==> src/rtl/sdram_wr_pkg.sv <==
// Shared definitions for the SDRAM write burst feeder: FSM state encoding
// and the default widths used by the feeder's parameters.
package sdram_wr_pkg;

  // Burst FSM state encoding
  localparam logic [1:0] ST_IDLE  = 2'd0;
  localparam logic [1:0] ST_REQ   = 2'd1;
  localparam logic [1:0] ST_BURST = 2'd2;
  localparam logic [1:0] ST_NEXT  = 2'd3;

  // Default widths (SDRAM Dq, row, column and bank address widths)
  localparam int DEFAULT_DATA_W = 16;
  localparam int DEFAULT_ROW_W  = 12;
  localparam int DEFAULT_COL_W  = 9;
  localparam int DEFAULT_BA_W   = 2;

endpackage

==> src/rtl/sdram_wr_fifo.sv <==
// Synchronous first-word-fall-through FIFO with an occupancy output.
// The head word is read combinationally; it reads as zero while empty so the
// output is deterministic after reset without clearing the storage array.
module sdram_wr_fifo
  import sdram_wr_pkg::*;
#(
  parameter int DATA_W = DEFAULT_DATA_W,
  parameter int DEPTH  = 16
) (
  input  logic                       clk,
  input  logic                       rst,
  input  logic                       din_valid,
  input  logic [DATA_W-1:0]          din,
  output logic                       din_ready,
  input  logic                       pop,
  output logic [DATA_W-1:0]          dout,
  output logic [$clog2(DEPTH):0]     level
);

  localparam int AW = $clog2(DEPTH);
  localparam logic [AW:0] FULL_LEVEL = (AW+1)'(DEPTH);

  logic [DATA_W-1:0] mem [DEPTH];
  logic [AW-1:0]     wr_ptr;
  logic [AW-1:0]     rd_ptr;
  logic              push;
  logic              do_pop;

  assign din_ready = (level != FULL_LEVEL);
  assign push      = din_valid & din_ready;
  // Popping an empty FIFO is never requested by the feeder, but guard anyway
  assign do_pop    = pop & (level != '0);
  assign dout      = (level == '0) ? '0 : mem[rd_ptr];

  // Storage write; the array itself is not reset
  always_ff @(posedge clk) begin
    if (push) begin
      mem[wr_ptr] <= din;
    end
  end

  // Pointer and occupancy bookkeeping
  always_ff @(posedge clk or posedge rst) begin
    if (rst) begin
      wr_ptr <= '0;
      rd_ptr <= '0;
      level  <= '0;
    end else begin
      if (push) begin
        wr_ptr <= wr_ptr + AW'(1);
      end
      if (do_pop) begin
        rd_ptr <= rd_ptr + AW'(1);
      end
      case ({push, do_pop})
        2'b10:   level <= level + (AW+1)'(1);
        2'b01:   level <= level - (AW+1)'(1);
        default: level <= level;
      endcase
    end
  end

endmodule

==> src/rtl/sdram_wr_burst_feeder.sv <==
// Write-side feeder for the SDRAM main controller. Buffers a user word
// stream, requests a burst write once a full burst is buffered, streams the
// words out as the controller pulls them and advances the linear
// bank/row/column write address after every burst.
// Optional feature: define SDRAM_WR_OVF_CNT_EN to add the 16-bit saturating
// ovf_cnt output counting push attempts made while the FIFO is full.
module sdram_wr_burst_feeder
  import sdram_wr_pkg::*;
#(
  parameter int DATA_W     = DEFAULT_DATA_W,
  parameter int BURST_LEN  = 4,
  parameter int FIFO_DEPTH = 16,
  parameter int ROW_W      = DEFAULT_ROW_W,
  parameter int COL_W      = DEFAULT_COL_W,
  parameter int BA_W       = DEFAULT_BA_W
) (
  input  logic                         clk,
  input  logic                         rst,
  input  logic                         din_valid,
  input  logic [DATA_W-1:0]            din,
  output logic                         din_ready,
  output logic                         wr_req,
  input  logic                         wr_ack,
  output logic [BA_W-1:0]              wr_bank,
  output logic [ROW_W-1:0]             wr_row,
  output logic [COL_W-1:0]             wr_col,
  input  logic                         wr_data_en,
  output logic [DATA_W-1:0]            wr_data,
  output logic [$clog2(FIFO_DEPTH):0]  fifo_level,
  output logic                         busy
`ifdef SDRAM_WR_OVF_CNT_EN
  ,
  output logic [15:0]                  ovf_cnt
`endif
);

  localparam int LVL_W  = $clog2(FIFO_DEPTH) + 1;
  localparam int ADDR_W = BA_W + ROW_W + COL_W;
  localparam int CNT_W  = (BURST_LEN > 1) ? $clog2(BURST_LEN) : 1;

  logic [1:0]        state_reg;
  logic [CNT_W-1:0]  beat_cnt_reg;
  logic [ADDR_W-1:0] addr_reg;
  logic              fifo_pop;

  // Words leave the FIFO only while a burst is being transferred
  assign fifo_pop = wr_data_en & (state_reg == ST_BURST);

  sdram_wr_fifo #(
    .DATA_W (DATA_W),
    .DEPTH  (FIFO_DEPTH)
  ) u_fifo (
    .clk       (clk),
    .rst       (rst),
    .din_valid (din_valid),
    .din       (din),
    .din_ready (din_ready),
    .pop       (fifo_pop),
    .dout      (wr_data),
    .level     (fifo_level)
  );

  assign wr_req = (state_reg == ST_REQ);
  assign busy   = (state_reg != ST_IDLE);

  // The address is one linear counter; column overflow carries into the
  // row and row overflow into the bank, with the bank wrapping to zero.
  assign wr_col  = addr_reg[COL_W-1:0];
  assign wr_row  = addr_reg[COL_W +: ROW_W];
  assign wr_bank = addr_reg[COL_W+ROW_W +: BA_W];

  // Burst sequencing: wait for a full burst, handshake, count beats, advance
  always_ff @(posedge clk or posedge rst) begin
    if (rst) begin
      state_reg    <= ST_IDLE;
      beat_cnt_reg <= '0;
      addr_reg     <= '0;
    end else begin
      case (state_reg)
        ST_IDLE: begin
          if (fifo_level >= LVL_W'(BURST_LEN)) begin
            state_reg <= ST_REQ;
          end
        end
        ST_REQ: begin
          if (wr_ack) begin
            state_reg    <= ST_BURST;
            beat_cnt_reg <= '0;
          end
        end
        ST_BURST: begin
          if (wr_data_en) begin
            beat_cnt_reg <= beat_cnt_reg + CNT_W'(1);
            if (beat_cnt_reg == CNT_W'(BURST_LEN - 1)) begin
              state_reg <= ST_NEXT;
            end
          end
        end
        ST_NEXT: begin
          addr_reg  <= addr_reg + ADDR_W'(BURST_LEN);
          state_reg <= ST_IDLE;
        end
        default: state_reg <= ST_IDLE;
      endcase
    end
  end

`ifdef SDRAM_WR_OVF_CNT_EN
  // Saturating count of push attempts rejected because the FIFO was full
  always_ff @(posedge clk or posedge rst) begin
    if (rst) begin
      ovf_cnt <= '0;
    end else if (din_valid && !din_ready && (ovf_cnt != 16'hFFFF)) begin
      ovf_cnt <= ovf_cnt + 16'd1;
    end
  end
`endif

endmodule

==> config.mk <==
export PLATFORM = asap7
export DESIGN_NAME = sdram_wr_burst_feeder
export DESIGN_NICKNAME = d
export VERILOG_FILES = /design/src/rtl/sdram_wr_pkg.sv /design/src/rtl/sdram_wr_fifo.sv /design/src/rtl/sdram_wr_burst_feeder.sv
export SDC_FILE = /design/constraint.sdc
export NUM_CORES = 1
export LEC_CHECK = 0
export BUFFER_PORTS_ARGS = -buffer_cell BUFx2_ASAP7_75t_R
export CORE_MARGIN = 1
export CORE_UTILIZATION = 62
export CORNER = WC
export DETAILED_ROUTE_END_ITERATION = 8
export PLACE_DENSITY = 0.82
export SYNTH_ARGS = -nofsm -noshare
export SYNTH_HDL_FRONTEND = slang
export SYNTH_SLANG_ARGS = --single-unit
==> constraint.sdc <==
# times in ps, capacitances in fF
create_clock -name clk -period 590 [get_ports clk]
set_input_delay 118 -clock clk [delete_from_list [all_inputs] [get_ports clk]]
set_output_delay 118 -clock clk [all_outputs]
set_load 1 [all_outputs]
==> asap7_excerpts/config.mk <==
# Some lines of asap7/config.mk
# The design's config.mk overrides what is set with ?=.
export DONT_USE_CELLS          = *x1p*_ASAP7* *xp*_ASAP7*
export DONT_USE_CELLS          += SDF* ICG*
export MIN_ROUTING_LAYER       ?= M2
export MIN_CLK_ROUTING_LAYER   ?= M4
export MAX_ROUTING_LAYER       ?= M7
==> asap7_excerpts/tech.lef <==
# Some lines of asap7/lef/asap7_tech_1x_201209.lef
LAYER M2
  TYPE ROUTING ;
  DIRECTION HORIZONTAL ;
  WIDTH 0.018 ;
  PITCH 0.045 0.036 ;
END M2
LAYER M3
  TYPE ROUTING ;
  DIRECTION VERTICAL ;
  PITCH 0.036 ;
  WIDTH 0.018 ;
END M3
LAYER M4
  TYPE ROUTING ;
  DIRECTION HORIZONTAL ;
  PITCH 0.048 ;
  WIDTH 0.024 ;
END M4
LAYER M5
  TYPE ROUTING ;
  DIRECTION VERTICAL ;
  PITCH 0.048 ;
  WIDTH 0.024 ;
END M5
LAYER M6
  TYPE ROUTING ;
  DIRECTION HORIZONTAL ;
  PITCH 0.064 ;
  WIDTH 0.032 ;
END M6
LAYER M7
  TYPE ROUTING ;
  DIRECTION VERTICAL ;
  PITCH 0.064 ;
  WIDTH 0.032 ;
  TYPE ROUTING ;
  DIRECTION VERTICAL ;
END M7
# Some lines of asap7/lef/asap7sc7p5t_28_R_1x_220121a.lef
SITE asap7sc7p5t
  CLASS CORE ;
  SIZE 0.054 BY 0.270 ;
END asap7sc7p5t
==> asap7_excerpts/setRC.tcl <==
# Some lines of asap7/setRC.tcl
# Resistance in kohm and capacitance in fF, per um of wire. Final timing uses extracted values instead.
set_layer_rc -layer M2 -resistance 4.62311E-02 -capacitance 1.84542E-01
set_layer_rc -layer M3 -resistance 3.63251E-02 -capacitance 1.53955E-01
set_layer_rc -layer M4 -resistance 2.03083E-02 -capacitance 1.89434E-01
set_layer_rc -layer M5 -resistance 1.93005E-02 -capacitance 1.71593E-01
set_layer_rc -layer M6 -resistance 1.18619E-02 -capacitance 1.76146E-01
set_layer_rc -layer M7 -resistance 1.25311E-02 -capacitance 1.47030E-01
set_wire_rc -signal -resistance 3.23151E-02 -capacitance 1.73323E-01
set_wire_rc -clock -resistance 5.13971E-02 -capacitance 1.44549E-01
==> asap7_excerpts/cells.lib <==
/* Parts of the Liberty data used for synthesis and timing (excerpt, values as in the source).
   Cells: for some kinds of gate, the type with the most total area after synthesis. It also covers
   part of the worst setup path after synthesis. Some of that path's arcs have their delay table, in
   full. Further tables are examples, with their first few index points only. All files have the
   units and conditions of the first. Other cells, attributes and tables are omitted. */
/* asap7/lib/NLDM/asap7sc7p5t_AO_RVT_SS_nldm_211120.lib.gz */
library (asap7sc7p5t_AO_RVT_SS_nldm_211120) {
  delay_model : table_lookup;
  capacitive_load_unit (1,ff);
  leakage_power_unit : "1pW";
  time_unit : "1ps";
  voltage_unit : "1V";
  nom_temperature : 100;
  nom_voltage : 0.63;
  operating_conditions (PVT_0P63V_100C) {
    process : 1;
    temperature : 100;
    voltage : 0.63;
  }
  power_lut_template (power_template_7x7_x1) {
    variable_1 : input_transition_time;
    variable_2 : total_output_net_capacitance;
  }
  cell (AO21x1_ASAP7_75t_R) {
    area : 0.08748;
    leakage_power () {
      value : 1595.57;
    }
    pin (Y) {
      direction : output;
      function : "(A1 * A2) + (B)";
      internal_power () {
        related_pin : "B";
        when : "(!A1 * !A2)";
        rise_power (power_template_7x7_x1) {
          index_1 ("5, 10, 20");
          index_2 ("0.72, 1.44");
          values ( \
            "0.0825674, 0.085276", \
            "0.0801757, 0.0829891", \
            "0.0757783, 0.0782676" \
          );
        }
      }
    }
    pin (A1) {
      direction : input;
      capacitance : 0.514506;
    }
    pin (A2) {
      direction : input;
      capacitance : 0.528252;
    }
    pin (B) {
      direction : input;
      capacitance : 0.529141;
    }
  }
}
/* asap7/lib/NLDM/asap7sc7p5t_INVBUF_RVT_SS_nldm_220122.lib.gz */
library (asap7sc7p5t_INVBUF_RVT_SS_nldm_211120) {
  lu_table_template (delay_template_7x7_x1) {
    variable_1 : input_net_transition;
    variable_2 : total_output_net_capacitance;
  }
  cell (BUFx2_ASAP7_75t_R) {
    area : 0.0729;
    pin (Y) {
      direction : output;
      function : "A";
      timing () {
        related_pin : "A";
        timing_sense : positive_unate;
        timing_type : combinational;
        cell_rise (delay_template_7x7_x1) {
          index_1 ("5, 10, 20, 40, 80, 160, 320");
          index_2 ("1.44, 2.88, 5.76, 11.52, 23.04, 46.08, 92.16");
          values ( \
            "24.4071, 29.7048, 39.3654, 58.0474, 95.0163, 168.819, 316.285", \
            "26.3042, 31.6256, 41.1868, 59.9505, 96.839, 170.67, 318.201", \
            "29.897, 35.1704, 44.8399, 63.53, 100.531, 174.337, 321.807", \
            "36.702, 41.9959, 51.6744, 70.2806, 107.291, 181.112, 328.579", \
            "46.8935, 52.3365, 62.1418, 80.8792, 117.768, 191.583, 339.081", \
            "60.9308, 66.7068, 76.5867, 95.437, 132.318, 205.994, 353.48", \
            "79.8397, 86.3696, 96.8407, 115.442, 152.355, 226.391, 373.977" \
          );
        }
      }
    }
    pin (A) {
      direction : input;
      capacitance : 0.5065;
    }
  }
}
/* asap7/lib/NLDM/asap7sc7p5t_OA_RVT_SS_nldm_211120.lib.gz */
library (asap7sc7p5t_OA_RVT_SS_nldm_211120) {
  cell (OA211x2_ASAP7_75t_R) {
    area : 0.11664;
    leakage_power () {
      value : 2244.72;
    }
    pin (Y) {
      direction : output;
      function : "(A1 * B * C) + (A2 * B * C)";
    }
    pin (A1) {
      direction : input;
      capacitance : 0.452518;
    }
    pin (A2) {
      direction : input;
      capacitance : 0.481403;
    }
    pin (B) {
      direction : input;
      capacitance : 0.364942;
    }
    pin (C) {
      direction : input;
      capacitance : 0.375156;
    }
  }
}
/* asap7/lib/NLDM/asap7sc7p5t_SEQ_RVT_SS_nldm_220123.lib */
library (asap7sc7p5t_SEQ_RVT_SS_nldm_220123) {
  power_lut_template (passive_power_template_7x1) {
    variable_1 : input_transition_time;
  }
  cell (DFFHQNx1_ASAP7_75t_R) {
    area : 0.2916;
    leakage_power () {
      value : 3148.24;
    }
    pin (QN) {
      direction : output;
      function : "IQN";
    }
    pin (CLK) {
      direction : input;
      capacitance : 0.446638;
      internal_power () {
        when : "(!D * !QN)";
        fall_power (passive_power_template_7x1) {
          index_1 ("5, 10, 20");
          values ( \
            "0.451302, 0.449199, 0.445102" \
          );
        }
      }
    }
    pin (D) {
      direction : input;
      capacitance : 0.524726;
    }
    ff (IQN,IQNN) {
      clocked_on : "CLK";
      next_state : "!D";
    }
  }
}
/* asap7/lib/NLDM/asap7sc7p5t_SIMPLE_RVT_SS_nldm_211120.lib.gz */
library (asap7sc7p5t_SIMPLE_RVT_SS_nldm_211120) {
  lu_table_template (delay_template_7x7_x1) {
    variable_1 : input_net_transition;
    variable_2 : total_output_net_capacitance;
  }
  cell (NAND2x1_ASAP7_75t_R) {
    area : 0.08748;
    leakage_power () {
      value : 1019.9;
    }
    pin (Y) {
      direction : output;
      function : "(!A) + (!B)";
    }
    pin (A) {
      direction : input;
      capacitance : 0.924899;
    }
    pin (B) {
      direction : input;
      capacitance : 0.924444;
    }
  }
  cell (NOR2x1_ASAP7_75t_R) {
    area : 0.08748;
    leakage_power () {
      value : 1352.53;
    }
    pin (Y) {
      direction : output;
      function : "(!A * !B)";
    }
    pin (A) {
      direction : input;
      capacitance : 0.940205;
    }
    pin (B) {
      direction : input;
      capacitance : 0.955654;
    }
  }
  cell (OR3x1_ASAP7_75t_R) {
    area : 0.08748;
    pin (Y) {
      direction : output;
      function : "(A) + (B) + (C)";
      timing () {
        related_pin : "C";
        timing_sense : positive_unate;
        timing_type : combinational;
        cell_fall (delay_template_7x7_x1) {
          index_1 ("5, 10, 20, 40, 80, 160, 320");
          index_2 ("0.72, 1.44, 2.88, 5.76, 11.52, 23.04, 46.08");
          values ( \
            "43.1336, 48.6578, 57.6897, 73.1781, 101.795, 157.706, 269.092", \
            "44.2832, 49.8127, 58.8612, 74.3498, 102.966, 158.86, 270.26", \
            "46.2898, 51.8108, 60.8392, 76.32, 104.954, 160.882, 272.265", \
            "49.9615, 55.4759, 64.4735, 79.9924, 108.598, 164.506, 275.89", \
            "55.8616, 61.5917, 70.8082, 86.4769, 115.17, 171.063, 282.463", \
            "63.9555, 70.0792, 79.7669, 95.8531, 124.937, 181.136, 292.48", \
            "75.9836, 82.5547, 92.858, 109.67, 139.301, 195.703, 307.468" \
          );
        }
      }
    }
    pin (A) {
      direction : input;
      capacitance : 0.549179;
    }
    pin (B) {
      direction : input;
      capacitance : 0.510903;
    }
    pin (C) {
      direction : input;
      capacitance : 0.511424;
    }
  }
}
=== Yosys cells after proc, flatten, opt, wreduce, memory -nomap -nowiden ===
Memories as Yosys holds them, arrays and structs flattened.
Cells that the tools add are included.

* Bits in registers: 40
* Memory bits (writable): 256
* Input port bits: 21
* Output and inout port bits: 47
* Memories: 1

{| class="wikitable"
|+ Memory list
! name !! depth !! bits a word !! rd ports !! clocked after Yosys merged registers in !! wr ports !! RTL line !! text
|-
| u_fifo.mem || 16 || 16 || 1 || 0 || 1 || sdram_wr_fifo.sv:23 || <nowiki>logic [DATA_W-1:0] mem [DEPTH];</nowiki>
|}

* Add/sub/neg operators: 6
* $lt $le $gt $ge: 1
* Equality and inequality tests: 11
* Multiplexer cells: 12
* Bitwise operators: 3
* Reduce and logical (&&, ||, !) cells: 8

{| class="wikitable"
|+ Operators by type and width
! kind !! count
|-
| adder 23 x 3 -> 23 bit (second input constant) || 1
|-
| 2-to-1 mux 16 bit || 1
|-
| 2-to-1 mux 2 bit || 6
|-
| case mux 5 bit (2 select lines) || 1
|-
| adder 4 x 1 -> 4 bit (second input constant) || 2
|-
| == test 2 bit (second input constant) || 4
|-
| case mux 2 bit (4 select lines) || 1
|-
| nonzero test 2 bit || 3
|-
| adder 5 x 1 -> 5 bit (second input constant) || 1
|-
| greater-or-equal comparator 5 x 3 -> 1 bit (second input constant) || 1
|-
| logical NOT 5 bit || 1
|-
| != test 5 bit (second input constant) || 1
|-
| nonzero test 5 bit || 1
|-
| subtractor 5 x 1 -> 5 bit (second input constant) || 1
|-
| == test 2 x 1 -> 1 bit (second input constant) || 2
|-
| != test 2 x 1 -> 1 bit (second input constant) || 2
|-
| != test 2 bit (second input constant) || 2
|-
| case mux 2 bit (2 select lines) || 1
|-
| AND reduction 4 bit || 1
|-
| AND 1 bit || 3
|-
| AND reduction 3 bit || 1
|-
| adder 2 x 1 -> 2 bit (second input constant) || 1
|-
| logical NOT 2 bit || 1
|-
| 2-to-1 mux 1 bit || 2
|}

=== Logic depth before layout (Yosys ltp) ===
* Depth in word-level cells: 5
* Depth in mapped cells: 9

=== Cells and area by module ===
A second synthesis with hierarchy kept.

* Cell total of the unflattened synthesis: 1,739
* Area, all modules: 210.112 um^2

{| class="wikitable"
|+ By module, submodules not included
! module !! times used !! cells an instance !! area an instance (um^2) !! seq. area each (um^2)
|-
| sdram_wr_fifo || 1 || 1,612 || 191.217 || 79.578
|-
| sdram_wr_burst_feeder || 1 || 127 || 18.896 || 9.477
|}

=== Worst setup path before layout ===
Ideal clock, no wire load.

* Path type: flip-flop to output port
* Start: register u_fifo.rd_ptr[1]
* End: output wr_data[15]
* Arrival: 398.1 ps
* Setup slack: 73.9 ps
* Stages on the path, launching flop included: 8
* Buffers on the path: 3
* Cell sequence: DFFASRHQNx1 BUFx2 BUFx2 BUFx2 NAND2x1 OA211x2 OR3x1 AO33x2

* Word-level cells in the longest chain between the ends: 2

{| class="wikitable"
|+ Ends and longest elaborated chain
! element !! RTL line !! text
|-
| start, declared || sdram_wr_fifo.sv:25 || <nowiki>logic [AW-1:0] rd_ptr;</nowiki>
|-
| start signal, assigned || sdram_wr_fifo.sv:53 || <nowiki>rd_ptr <= rd_ptr + AW'(1);</nowiki>
|-
| memory (16 x 16 bit) || n/a ||
|-
| 2-to-1 mux 16 bit || sdram_wr_fifo.sv:33 || <nowiki>assign dout = (level == '0) ? '0 : mem[rd_ptr];</nowiki>
|-
| end, declared || sdram_wr_burst_feeder.sv:28 || <nowiki>output logic [DATA_W-1:0] wr_data,</nowiki>
|}

Every way passes these cells.

=== Worst setup path in the final report ===
* Start: register u_fifo.rd_ptr[1]
* End: output wr_data[7]

The elaborated chain is that of the path after synthesis.

=== Cells and area after synthesis, for the excerpt's cell types ===
{| class="wikitable"
|+ Instances and area
! cell type !! count !! area (um^2)
|-
| DFFHQNx1 || 256 || 74.650
|-
| AO21x1 || 246 || 21.520
|-
| NOR2x1 || 230 || 20.120
|-
| OA211x2 || 129 || 15.047
|-
| NAND2x1 || 151 || 13.209
|-
| BUFx2 || 122 || 8.894
|-
| OR3x1 || 76 || 6.648
|-
| other types (25) || 347 || 38.229
|-
| total || 1,557 || 198.317
|}

=== Worst setup path after synthesis, arc by arc ===
Ideal clock, no wire load.

* Path type: flip-flop to output port
* Clock arrival at the launching flip-flop: 0.0 ps

{| class="wikitable"
|+ Arcs
! cell type !! arc !! transitions !! slew at the input (ps) !! output load (fF) !! arc delay (ps) !! arrival at the output (ps)
|-
| DFFASRHQNx1 || CLK->QN || rise->rise || 0.0 || 0.51 || 71.2 || 71.2
|-
| BUFx2 || A->Y || rise->rise || 26.5 || 3.04 || 37.9 || 109.1
|-
| BUFx2 || A->Y || rise->rise || 27.7 || 5.06 || 45.1 || 154.2
|-
| BUFx2 || A->Y || rise->rise || 41.6 || 9.25 || 63.4 || 217.6
|-
| NAND2x1 || B->Y || rise->fall || 70.9 || 0.36 || 18.2 || 235.8
|-
| OA211x2 || B->Y || fall->fall || 21.1 || 0.51 || 53.9 || 289.7
|-
| OR3x1 || C->Y || fall->fall || 19.7 || 0.42 || 44.0 || 333.7
|-
| AO33x2 || A3->Y || fall->fall || 17.4 || 1.00 || 64.4 || 398.1
|}

* Arrival: 398.1 ps
* Data required time: 472.0 ps
* Setup slack: 73.9 ps

==> summary.txt <==
Synthesis
  – Synthesized netlist cell count: 1557
  – Avg Cell Area, Syn: 0.127 sq um
  – Cell Area, Synth: 198 sq um
  – Synth unique cells: 32
  – Main synth FF type: DFFHQNx1
  – Simple-gate portion of the synthesized area: 23.3%
  – Seq/Total Area, Yosys: 44.9%
  – Post-synthesis compound-gate area fraction: 21.2%
  – Largest family of logic cells by synthesized area: simple AND/OR/NAND/NOR gates
  – Synth Warn #: 1
  – Post-synthesis xor/xnor area fraction: 2.04%
  – Adder and majority gate portion of the synthesized area: 0.103%
  – Async S/R FF share, synth: 12.9%
  – Synth Register Bits: 294

Min path
  – HP Class: in2reg

Clock tree
  – Hold buffer count at cts: 0
  – CTS Buf Count: 37
  – Clk root buf: BUFx4
  – Clock sink count: 294
  – Clock buffer depth: 3
  – Worst-path clk slew: 24 ps
  – H-tree levels: 2
  – TritonCTS clock tree: built
  – Worst-Skew Late Latency: 137 ps

Detailed routing
  – Final wirelength: 4.09 mm
  – Routed wl M3: 1.98 mm
  – DR vias: 13.8k
  – ANT nets after route: 0
  – DR iter-0 viols: 472
  – M2 Wirelength: 1.41 mm
  – Residual DRC: 0
  – DR vias/cell: 7.68
  – Routed M4 length: 590 um
  – Drt first pass iters: 4
  – Routed len/inst: 2.28 um

STA
  – Fin worst setup slack: -90.2 ps
  – Final Hold Vio Count: 0
  – Final Max Slew Viols: 0
  – Setup TNS: -1283 ps
  – Endpoints failing setup: 16
  – Clock Skew: 10.6 ps
  – Fmax: 1470 MHz
  – Crit share post-route: 115%
  – RSZ-0062 raised after global routing: yes
  – Slew headroom: 19.7%
  – Tmin final: 680 ps
  – Worst Tran Pin Value: 257 ps

Floorplanning
  – Die Y: 19.9 um
  – Cell Rows: 65
  – DIE AREA: 395 sq um
  – Initial Utilization: 63.4%
  – Ports: 68
  – Core area: 313 sq um
  – Die Span X: 19.9 um

Placement
  – RD Place Congestion: 0.575
  – Dpl ws: 41.7 ps
  – Post-DP HPWL: 2.45 mm
  – PortBufs: 65

Layout
  – Area Overhead vs Synth: 9.25%
  – Final net count: 1664
  – Max FFs per register: 256
  – Fill count: 1562
  – Diode count: 0
  – FF+latch area: 89.1 sq um
  – Area of the multi-input gates: 92.7 sq um
  – Layout cell share with drive strength beyond 1: 24.3%

Global route
  – Largest net degree at the start of global routing: 42
  – First-pass GRT wire length: 6.37 mm
  – Vias in the first global route: 12.4k
  – GRT Total Usage: 12.6%
  – Gr ovfl total: 0

Setup path
  – Worst path cell trace: BUFx6f -> BUFx12f -> BUFx12f -> NAND2x1 -> OA211x2 -> OR3x1 -> AO33x2 -> BUFx3
  – CP Launch Type: register
  – CP max FO: 8
  – Critical path class: reg2out
  – Critical Path Most Common Cell: BUFx12f
  – Critical path's slowest cell: DFFASRHQNx1
  – Worst path required time: 472 ps
  – Crit-path max cell delay: 86 ps
  – Crit path DAT: 562 ps
  – Crit. End Element: output pin

Outcome
  – Status: finished with violations
  – Failing checks: negative setup slack

Pwr
  – LEAKAGE: 2350 nW
  – Cell Pwr Density: 11900 mW/mm^2
  – VDD IR max: 0.00386 V

Flow run
  – Max-Cap Viols: 0
-- synth_stat cells, types with 18 or more instances --
library cell | instances | area share (%)
DFFASRHQNx1 | 38 | 7.3
DFFHQNx1 | 256 | 38
OR3x1 | 76 | 3.4
OA21x2 | 18 | 0.93
AO21x1 | 246 | 11
INVx1 | 165 | 3.6
OA211x2 | 129 | 7.6
XNOR2x2 | 22 | 1.8
BUFx2 | 122 | 4.5
NOR2x1 | 230 | 10
NAND2x1 | 151 | 6.7
AND3x1 | 26 | 1.1
-- cell families (layout without fill, tap and decap cells) --
logic type                 count (synthesis)  after routing
and+or+nand+nor                          523            523
AOI/OAI and AO/OA                        421            421
DFF                                      294            294
buffers and inverters                    291            357
xor gates and xnor gates                  25             25
other                                      2             40
adders and majority gates                  1              1
-- worst paths after layout --
check                                   start                  to  slack (ps)  cells after the start
setup / recovery             u_fifo.rd_ptr[1]          wr_data[7]         -90                      8
hold / removal                         wr_ack        state_reg[1]          31                      3
setup reg to reg              u_fifo.level[2]   u_fifo.mem[13][9]          40                      8
hold reg to reg            u_fifo.mem[10][10]  u_fifo.mem[10][10]          98                      2
max in group asynchronous                 rst    u_fifo.rd_ptr[0]         484                      2
min in group asynchronous                 rst        addr_reg[20]          48                      2
-- stage by stage --
stage	area (sq um)	util (%)	total power [W]	hold slack, ps	cells
6_report	217	69.3	0.00258	30.9	1791
2_1_floorplan	200	-	0.00199	94.6	1595
5_1_grt	217	69.3	0.00267	22.0	1791
3_3_place_gp	204	65.1	0.00214	96.6	1710
3_5_place_dp	204	65.1	0.00215	97.1	1710
4_1_cts	217	69.2	0.00258	27.7	1791
-- layer usage --
layer	up-vias	track usage [%]	share of wire [%]
M7	-	0.0144	0
M6	0	0.0649	0.15
M3	993	25.6	48
M5	4	2.67	2.7
M4	111	3.69	14
M2	7373	29.5	34
M1	5278	-	-
-- layout make-up --
cell class,count,share of cell area (%)
multi-input combinational,970,42.8
sequential,294,41.1
timing repair buffer,134,6.41
clock buffer,56,3.71
inverter,165,3.35
tap,130,1.75
tie,40,0.808
clock inverter,2,0.0740
-- where the power goes --
group	leakage, nW	internal (W)	switching (W)	total [W]
clock	148	0.000197	0.000158	0.000355
sequential	878	0.000880	0.000178	0.00106
combinational	1330	0.000663	0.000505	0.00117
total	2350	0.00174	0.000841	0.00258
-- worst max-delay path, delay by kind of cell, from the launching register on --
kind                   cells  cell delay [ps]
DFF                        1               86
and+or+nand+nor            2               65
AOI/OAI and AO/OA          2              126
buffers and inverters      4              139
-- timing repair --
item	CTS	global route
gates cloned	14	0
pin swaps	2	4
endpoints found under the hold margin	0	0
setup buffers	9	0
endpoints found under the setup margin	16	16
resized for setup	61	5
-- placed cells by master, fill, tap and decap left out, types with 11 or more instances in the layout --
cell | netlist | layout
OR3x1 | 76 | 76
TIEHIx1 | 1 | 38
XNOR2x2 | 22 | 22
AO33x2 | 16 | 16
INVx1 | 165 | 163
NAND2x1 | 151 | 150
NOR2x1 | 230 | 230
AND4x1 | 11 | 11
BUFx12f | 0 | 12
DFFHQNx1 | 256 | 256
OA211x2 | 129 | 129
AND3x1 | 26 | 26
AND2x2 | 11 | 11
DFFASRHQNx1 | 38 | 38
AO21x1 | 246 | 246
BUFx2 | 122 | 92
BUFx8 | 0 | 32
BUFx3 | 3 | 20
OA21x2 | 18 | 18
Power figures use the tool's default switching activity.
